==> config.mk <==
export PLATFORM = asap7
export DESIGN_NAME = nano4k_flash_scheduler
export DESIGN_NICKNAME = d
export VERILOG_FILES = /design/src/rtl/nano4k_flash_scheduler.sv
export SDC_FILE = /design/constraint.sdc
export NUM_CORES = 1
export LEC_CHECK = 0
export BUFFER_PORTS_ARGS = -buffer_cell BUFx2_ASAP7_75t_R
export CAP_MARGIN = 15
export CELL_PAD_IN_SITES_DETAIL_PLACEMENT = 0
export CELL_PAD_IN_SITES_GLOBAL_PLACEMENT = 1
export CORE_UTILIZATION = 44
export CORNER = WC
export CTS_BUF_LIST = BUFx4_ASAP7_75t_R
export DETAILED_ROUTE_END_ITERATION = 7
export PLACE_DENSITY = 0.84
export SETUP_SLACK_MARGIN = 40.0
export SYNTH_ARGS = -nofsm -noshare
export SYNTH_HDL_FRONTEND = slang
export SYNTH_SLANG_ARGS = --single-unit
==> constraint.sdc <==
# times in ps, capacitances in fF
create_clock -name interfaceClk -period 1000 [get_ports interfaceClk]
set_clock_uncertainty 10 [all_clocks]
set_input_delay 150 -clock interfaceClk [delete_from_list [all_inputs] [get_ports interfaceClk]]
set_output_delay 150 -clock interfaceClk [all_outputs]
set_load 5 [all_outputs]
==> src/rtl/nano4k_flash_scheduler.sv <==
// nano4k_flash_scheduler: flash reset sequence plus round-robin READ/WREN+PP sequencing for two clients
module nano4k_flash_scheduler #(
  parameter int CMD_HOLD = 32,
  parameter int CS_GAP = 4,
  parameter int RST_WAIT = 64
) (
  input  logic        interfaceClk,
  input  logic        reset,
  input  logic        req0Valid,
  input  logic [21:0] req0Addr,
  input  logic [8:0]  req0Len,
  output logic        req0Ready,
  output logic [7:0]  req0Data,
  output logic        req0DataValid,
  input  logic        req1Valid,
  input  logic        req1Write,
  input  logic [21:0] req1Addr,
  input  logic [8:0]  req1Len,
  output logic        req1Ready,
  input  logic [7:0]  req1WrData,
  output logic        req1WrTake,
  output logic [7:0]  req1Data,
  output logic        req1DataValid,
  output logic        req1Error,
  output logic        done,
  output logic        busy,
  output logic        initDone,
  output logic        flashEnable_n,
  output logic [7:0]  flashCmd,
  output logic [21:0] flashAddr,
  output logic [7:0]  flashWrData,
  input  logic [7:0]  flashRdData,
  input  logic        flashRdValid,
  input  logic        flashWrReady
);
  localparam logic [3:0] INIT_RSTEN = 4'd0, INIT_RST = 4'd1, INIT_WAIT = 4'd2, IDLE = 4'd3,
                         GAP = 4'd4, RD = 4'd5, WREN = 4'd6, WR = 4'd7, ZERO = 4'd8;
  localparam logic [15:0] HOLD_LAST = 16'(CMD_HOLD - 1);
  localparam logic [15:0] GAP_LAST = 16'(CS_GAP - 1);
  localparam logic [15:0] WAIT_LAST = 16'(RST_WAIT - 1);
  logic [3:0] state, gapNext;
  logic [15:0] tmr;
  logic [8:0] byteCnt, lenQ, selLen;
  logic [21:0] selAddr;
  logic [2:0] hdrCnt;
  logic portQ, rrPort, pick, isWrite, badWrite, lastByte;
  always_comb begin
    pick = req0Valid && req1Valid ? rrPort : req1Valid;
    selLen = pick ? req1Len : req0Len;
    selAddr = pick ? req1Addr : req0Addr;
    isWrite = pick && req1Write;
    badWrite = isWrite && (10'(req1Addr[7:0]) + 10'(req1Len) > 10'd256);
    lastByte = byteCnt + 9'd1 == lenQ;
  end
  assign busy = initDone && state != IDLE;
  assign flashWrData = state == WR ? req1WrData : 8'h00;
  // header strobes (opcode + 3 address bytes) never consume client data
  assign req1WrTake = state == WR && flashWrReady && hdrCnt == 3'd4;
  always_ff @(posedge interfaceClk) begin
    if (reset) begin
      state <= INIT_RSTEN;
      gapNext <= INIT_RST;
      tmr <= '0;
      byteCnt <= '0;
      lenQ <= '0;
      hdrCnt <= '0;
      portQ <= 1'b0;
      rrPort <= 1'b0;
      initDone <= 1'b0;
      flashEnable_n <= 1'b1;
      flashCmd <= 8'h00;
      flashAddr <= '0;
      req0Ready <= 1'b0;
      req1Ready <= 1'b0;
      req1Error <= 1'b0;
      done <= 1'b0;
      req0Data <= 8'h00;
      req1Data <= 8'h00;
      req0DataValid <= 1'b0;
      req1DataValid <= 1'b0;
    end else begin
      req0Ready <= 1'b0;
      req1Ready <= 1'b0;
      req1Error <= 1'b0;
      done <= 1'b0;
      req0DataValid <= 1'b0;
      req1DataValid <= 1'b0;
      case (state)
        INIT_RSTEN, INIT_RST, WREN: begin
          // only the first cycle out of reset arrives here with chip select still high
          if (flashEnable_n) begin
            flashEnable_n <= 1'b0;
            flashCmd <= 8'h66;
          end else if (tmr == HOLD_LAST) begin
            tmr <= '0;
            flashEnable_n <= 1'b1;
            gapNext <= state == INIT_RSTEN ? INIT_RST : state == INIT_RST ? INIT_WAIT : WR;
            state <= GAP;
          end else tmr <= tmr + 16'd1;
        end
        GAP: begin
          if (tmr == GAP_LAST) begin
            tmr <= '0;
            state <= gapNext;
            // drop chip select on the exit edge so the gap is exactly CS_GAP cycles
            if (gapNext == INIT_RST || gapNext == WR) begin
              flashEnable_n <= 1'b0;
              flashCmd <= gapNext == WR ? 8'h02 : 8'h99;
            end
          end else tmr <= tmr + 16'd1;
        end
        INIT_WAIT: begin
          if (tmr == WAIT_LAST) begin
            tmr <= '0;
            initDone <= 1'b1;
            state <= IDLE;
          end else tmr <= tmr + 16'd1;
        end
        IDLE: begin
          if (req0Valid || req1Valid) begin
            rrPort <= ~pick;
            if (badWrite) req1Error <= 1'b1;
            else begin
              req0Ready <= ~pick;
              req1Ready <= pick;
              portQ <= pick;
              lenQ <= selLen;
              flashAddr <= selAddr;
              byteCnt <= '0;
              hdrCnt <= '0;
              if (selLen == 9'd0) state <= ZERO;
              else begin
                flashEnable_n <= 1'b0;
                flashCmd <= isWrite ? 8'h06 : 8'h03;
                state <= isWrite ? WREN : RD;
              end
            end
          end
        end
        ZERO: begin
          done <= 1'b1;
          state <= IDLE;
        end
        RD: begin
          if (flashRdValid) begin
            byteCnt <= byteCnt + 9'd1;
            if (portQ) begin
              req1Data <= flashRdData;
              req1DataValid <= 1'b1;
            end else begin
              req0Data <= flashRdData;
              req0DataValid <= 1'b1;
            end
            if (lastByte) begin
              flashEnable_n <= 1'b1;
              done <= 1'b1;
              gapNext <= IDLE;
              state <= GAP;
            end
          end
        end
        WR: begin
          if (flashWrReady) begin
            if (hdrCnt != 3'd4) hdrCnt <= hdrCnt + 3'd1;
            else begin
              byteCnt <= byteCnt + 9'd1;
              if (lastByte) begin
                flashEnable_n <= 1'b1;
                done <= 1'b1;
                gapNext <= IDLE;
                state <= GAP;
              end
            end
          end
        end
        default: state <= INIT_RSTEN;
      endcase
    end
  end
endmodule

==> results of run 1 <==
[worst max-delay path: cells and delay by family]
| kind | cells | cell delay, ps |
|---|---|---|
| simple gates | 2 | 201 |
| fa+ha+maj | 3 | 139 |
| buf+inv | 2 | 53 |
| compound gates | 7 | 352 |
[kinds of logic after synthesis]
group	Yosys count	share of synthesized area (%)
flops	97	31.7
buf+inv	192	13.7
simple gates	256	26.8
xor+xnor	23	4.19
fa+ha+maj	3	0.523
compound gates	182	23.1
[power by group through the flow]
stage | Clock [W] | Combinational, W | Sequential (W)
2_1_floorplan | 0 | 0.0000735 | 0.000111
3_3_place_gp | 0 | 0.0000832 | 0.000114
3_5_place_dp | 0 | 0.0000834 | 0.000114
4_1_cts | 0.0000477 | 0.0000835 | 0.000110
5_1_grt | 0.0000502 | 0.0000875 | 0.000111
6_report | 0.0000470 | 0.0000836 | 0.000110
[area by class of cell]
| type | instances | area share (%) |
|---|---|---|
| tap | 104 | 3.13 |
| clock inverter | 7 | 0.587 |
| clock buffer | 9 | 0.948 |
| timing repair buffer | 153 | 11.5 |
| sequential | 97 | 29.2 |
| inverter | 97 | 4.41 |
| multi-input combinational | 464 | 50.2 |
[registers in the layout, summed over array words and instances, names as in the netlist, 3 cells and up]
| signal | cells |
|---|---|
| req0Data | 8 |
| lenQ | 9 |
| flashAddr | 22 |
| hdrCnt | 3 |
| state | 4 |
| gapNext | 3 |
| req1Data | 8 |
| flashCmd | 5 |
| byteCnt | 9 |
| tmr | 16 |
[stage by stage]
step / worst slack [ps] / util, %
global placement: 84.4 / 47.9
CTS: 189 / 48.6
global route: 166 / 48.6
detailed placement: 82.9 / 47.9
floorplan: 171 / -
finish: 186 / 48.6
[per-layer routing]
layer	vias up	share of wire [%]	GRT usage, %	routed length (microns)
M7	-	0	0	0
M6	2	0	0	0
M5	2	6.7	4.08	130
M4	133	8.3	2.42	160
M3	382	46	16.8	888
M2	3496	39	20.2	755
M1	2676	-	-	-
[cell usage in the layout, fill, tap and decap left out, types with 15 or more instances in the layout]
cell and instances:
AND2x2 45, BUFx2 152, OR3x1 33, INVx1 96
OA21x2 15, AND3x1 48, OA211x2 56, NAND2x1 38
AO21x1 60, OR2x2 30, DFFHQNx1 97
[worst paths after layout]
| check | cells past startpoint | slack [ps] | startpoint | end |
|---|---|---|---|---|
| max | 14 | 186 | req1Len[1] | hdrCnt[1] |
| min | 1 | 76 | flashCmd[1] | flashCmd[1] |
| max reg2reg | 5 | 305 | state[0] | req1Data[7] |
| min reg2reg | 1 | 76 | flashCmd[1] | flashCmd[1] |
==> out/metrics.yaml, run 1 <==
grt_pass1_vias: 6284
post-route-period-util_pct: 81.4
ys_ff_latch: 97
cp-start-kind: "input port"
power.share.switching_pct: 34.8
fin_crit_ps: 814
multi_input_comb_area_sq_um: 48.7
layout-drive-gt1-share_pct: 42.0
synthCells: 753
power.switching_w: 0.0000838
synth_top_flop_cell: "DFFHQNx1"
core_sq_um: 199
fin_nets: 908
critical_path_class: "in -> reg"
synthTopCellsByArea: "DFFHQNx1 (32%), OA211x2 (7.3%), AO21x1 (6.0%)"
cts_tree: "built"
dpl.hpwl_microns: 1460
synth_warnings: 1
clock_latency_ps: 97
power.share.combinational_pct: 34.7
cts_resized: 0
yosysTopAreaCellShare_pct: 31.7
p_leak_nw: 1310
cts.path.max_buffers: 2
layout.area.seq_sq_um: 28.3
synth_top_area_cell: "DFFHQNx1"
drt_iter0_drc: 274
path_cells: "BUFx2, AO21x1, AO221x1, AO21x1, MAJx2, MAJx2, FAx1, INVx1, AO221x1, OR5x1, OA21x2, OR3x2, AO32x1, AO32x1"
die_w_microns: 16.2
globalRouteOverflowTotal: 0
area_growth_pct: 8.70
cp_data_required_time_ps: 1083
rsz0062_at_grt: "false"
num-fill-cells: 1081
first_pass_iters: 4
initial_core_util_pct: 44.7
p_int_w: 0.000156
row_count: 52
placedCellCount: 915
grt_use_total_pct: 8.89
syn_nets: 839
port-buffer-count: 148
yosysSeqAreaShare_pct: 31.7
cts-root-buf: "BUFx4"
hp-class: "reg -> reg"
p_total_w: 0.000241
status: "complete, no violations"
yosys-top-cells-count: "DFFHQNx1 (97), INVx1 (97), BUFx2 (63)"
drc_errors: 0
clk_pin_slew_ps: 43
critPathMaxFanout: 37
clock_power_share_pct: 19.5
fin_area_sq_um: 96.9
tightest_slew_ps: 236
drtAntennaViolNets: 0
crit_arrival_ps: 897
cellPowerDensity_nw_per_um2: 2490
power_frac_seq_pct: 45.8
cts_setup_buffers: 0
antenna-diode-count: 0
finalNonFillerCells: 931
final-max-slew-violation-count: 0
numClockSinks: 97
max_cap_viol_count: 0
cts_buffers: 9
fmax_mhz: 1230
num_vias: 6691
fin_hold_ws_ps: 76.4
finalHoldViolCount: 0
die_area_sq_um: 264
gp_congestion: 0.565
hold_buffers: 0
ir_drop_v: 0.000687
io_pins: 149
cpMaxStageDelayCell: "OR3x2"
die_h_microns: 16.2
grt_max_degree: 65
netlist-cell-type-count: 41
cpPeakStageDelay_ps: 125
drt_wl_total_microns: 1930
setup-tns-final_ps: 0
routed_via_density: 7.19
cp-end-kind: "flop"
post_synth.cell_area_avg_sq_um: 0.118
postPlaceCellArea_sq_um: 95.4
synthArstFlopShare_pct: 0
setup_viol: 0
relSlewSlack_pct: 26.4
htree_num_levels: 3
syn_area_sq_um: 89.1
routedWlPerCell_microns: 2.08
grt_pass1_wl_microns: 3050
No activity file was read; power rests on OpenSTA's default activity.
==> run 2, diff against run 1 <==
Settings changed: ABC_AREA set to 1.
Clock period 1000 ps to 810 ps, I/O delays scaled along.
==> out/metrics.yaml, run 2 <==
status: "complete, no violations"
setup_viol: 0  # unchanged
cellPowerDensity_nw_per_um2: 1990  # -20%
top_register: "flashAddr"
clock_power_share_pct: 32.5  # +13 points
critPathMaxFanout: 11  # -70%
post_synth.cell_area_avg_sq_um: 0.118  # -0.21%
io_pins: 149  # unchanged
max_cap_viol_count: 0  # unchanged
synth_top_area_cell: "DFFHQNx1"
drt_iter0_drc: 71  # -74%
yosysTopAreaCellShare_pct: 31.0  # -0.72 points
drt_wl_total_microns: 1780  # -8.1%
area_growth_pct: 14.2
fin_crit_ps: 695
grt_pass1_vias: 6183  # -1.6%
port-buffer-count: 148  # unchanged
num-fill-cells: 1120  # +3.6%
finalHoldViolCount: 0  # unchanged
p_leak_nw: 1390  # +6.0%
cp-start-kind: "input port"
core_sq_um: 206  # +3.1%
clock_latency_ps: 102  # +5 ps
relSlewSlack_pct: 26.7  # +0.29 points
clk_pin_slew_ps: 52  # +9 ps
final-max-slew-violation-count: 0  # unchanged
cts_tree: "built"
critical_path_class: "in -> reg"
final_cell_mix: "BUFx2 (151), INVx1 (129), DFFHQNx1 (97)"
yosysSeqAreaShare_pct: 31.0  # -0.72 points
fin_area_sq_um: 104  # +7.5%
cts_setup_buffers: 0  # unchanged
drc_errors: 0  # unchanged
placedCellCount: 982  # +7.3%
grt_pass1_wl_microns: 2870  # -5.9%
gp_congestion: 0.553  # -2.0%
power.share.switching_pct: 29.5  # -5.3 points
layout_commonest_cell: "BUFx2"
num_vias: 6461  # -3.4%
synthTopCellsByArea: "DFFHQNx1 (31%), NAND2x1 (6.6%), INVx1 (6.2%)"
path_cells: "BUFx2, NOR2x1, INVx1, NAND3x1, OAI21x1, AND3x1, OA22x2, FAx1, OA21x2, INVx1, AOI21x1, OAI21x1, NOR2x1, NAND2x1, OAI21x1, OAI21x1, INVx1, NAND2x1, AOI21x1, NOR2x1"
layout-drive-gt1-share_pct: 32.2  # -9.8 points
cts_buffers: 9  # unchanged
yosysMostFrequentCell: "INVx1"
globalRouteOverflowTotal: 0  # unchanged
syn_area_sq_um: 91.2  # +2.3%
netlist-cell-type-count: 42  # +2.4%
setup-tns-final_ps: 0  # unchanged
die_area_sq_um: 269  # +2.0%
synthCells: 772  # +2.5%
synth_top_flop_cell: "DFFHQNx1"
row_count: 53  # +1.9%
first_pass_iters: 3  # -1
grt_max_degree: 39  # -40%
post-route-period-util_pct: 85.8
antenna-diode-count: 0  # unchanged
cp_num_buf_inv: 4  # +2
htree_num_levels: 3  # unchanged
cp-end-kind: "flop"
cpMaxStageDelayCell: "NAND2x1"
power.switching_w: 0.0000611  # -27%
power_frac_seq_pct: 53.8  # +8.0 points
dpl.hpwl_microns: 1400  # -4.1%
synthArstFlopShare_pct: 0  # unchanged
crit_arrival_ps: 761  # -137 ps
tightest_slew_ps: 235  # -0.913 ps
ir_drop_v: 0.000830  # +21%
cpLargestDelayFamily: "simple AND/OR/NAND/NOR gates"
synth_warnings: 1  # unchanged
power.share.combinational_pct: 13.7  # -21 points
largest_reg_flops: 22  # unchanged
fin_nets: 973  # +7.2%
hold_buffers: 0  # unchanged
ys_ff_latch: 97  # unchanged
rsz0062_at_grt: "false"
largestRegisters: "flashAddr (22), tmr (16)"
routed_via_density: 6.47  # -9.9%
cts.path.max_buffers: 2  # unchanged
final_util_pct: 50.7  # +2.1 points
hp-class: "in -> reg"
yosys-top-cells-count: "INVx1 (130), DFFHQNx1 (97), NAND2x1 (69)"
cts-root-buf: "BUFx4"
syn_nets: 858  # +2.3%
cp_data_required_time_ps: 876  # -207 ps
cp_common_cell: "OAI21x1"
drtAntennaViolNets: 0  # unchanged
fmax_mhz: 1440
die_h_microns: 16.4  # +1.0%
routedWlPerCell_microns: 1.78  # -14%
postPlaceCellArea_sq_um: 102  # +6.8%
cts_resized: 0  # unchanged
cpPeakStageDelay_ps: 75  # -50 ps
finalNonFillerCells: 998  # +7.2%
die_w_microns: 16.4  # +1.0%
p_int_w: 0.000145  # -7.0%
initial_core_util_pct: 44.4  # -0.34 points
grt_use_total_pct: 8.28  # -0.61 points
numClockSinks: 97  # unchanged
[run 2: logic make-up (layout without fill, tap and decap cells)]
| group | count (synthesis) | count (layout) | share of synthesized area [%] |
|---|---|---|---|
| buffers and inverters | 190 | 310 | 11.3 |
| AO/OA/AOI/OAI | 199 | 199 | 25.1 |
| XOR/XNOR | 17 | 17 | 3.04 |
| adder cells (fa/ha/maj) | 2 | 2 | 0.368 |
| AND/OR/NAND/NOR | 267 | 267 | 29.2 |
| flip-flops | 97 | 97 | 31.0 |
[run 2: layout make-up]
cell class	count	area (sq um)	share of cell area, %
clock buffer	9	0.919	0.882
tap	106	3.09	2.97
inverter	138	6.25	6.00
sequential	97	28.3	27.1
multi-input combinational	485	52.6	50.5
clock inverter	7	1.39	1.33
timing repair buffer	156	11.6	11.2
[run 2: path summary, 6_finish.rpt]
check | start | endpoint | slack, ps | cells past startpoint
max | req1Len[2] | byteCnt[8] | 115 | 20
min reg2reg | hdrCnt[2] | hdrCnt[2] | 67 | 1
max reg2reg | state[1] | byteCnt[8] | 133 | 10
min | req1Addr[17] | flashAddr[17] | 32 | 3
[run 2: through the flow]
| stage | setup WS, ps | power, W | hold WS [ps] |
|---|---|---|---|
| CTS | 117 | 0.000209 | 29.3 |
| global route | 83.4 | 0.000214 | 23.7 |
| floorplan | 71.4 | 0.000137 | 64.7 |
| finish | 115 | 0.000207 | 31.7 |
| global placement | 26.4 | 0.000145 | 66.9 |
| detailed placement | 14.2 | 0.000145 | 67.2 |
[run 2: routing by layer]
| layer | share of wire [%] | global-route usage, % | vias to the layer above | wire, microns |
|---|---|---|---|---|
| M6 | 0 | 0 | 0 | 0 |
| M4 | 11 | 3.81 | 80 | 192 |
| M1 | - | - | 2702 | - |
| M7 | 0 | 0 | - | 0 |
| M3 | 44 | 14.9 | 308 | 776 |
| M5 | 4.7 | 2.99 | 0 | 84 |
| M2 | 41 | 19.2 | 3371 | 725 |
[run 2: power groups by stage]
stage | clock (W) | sequential [W] | combinational [W]
global placement | 0 | 0.000117 | 0.0000285
CTS | 0.0000686 | 0.000112 | 0.0000286
detailed placement | 0 | 0.000117 | 0.0000285
floorplan | 0 | 0.000117 | 0.0000202
global route | 0.0000721 | 0.000112 | 0.0000299
finish | 0.0000675 | 0.000112 | 0.0000284
[run 2: worst register-to-register path: stages, from the launching register on]
cell and delay [ps]:
DFFHQNx1 116, INVx1 93, AND3x1 107, INVx3 46
NOR2x1 38, INVx1 42, OAI21x1 42, INVx1 23
NAND2x1 75, AOI21x1 41, NOR2x1 22
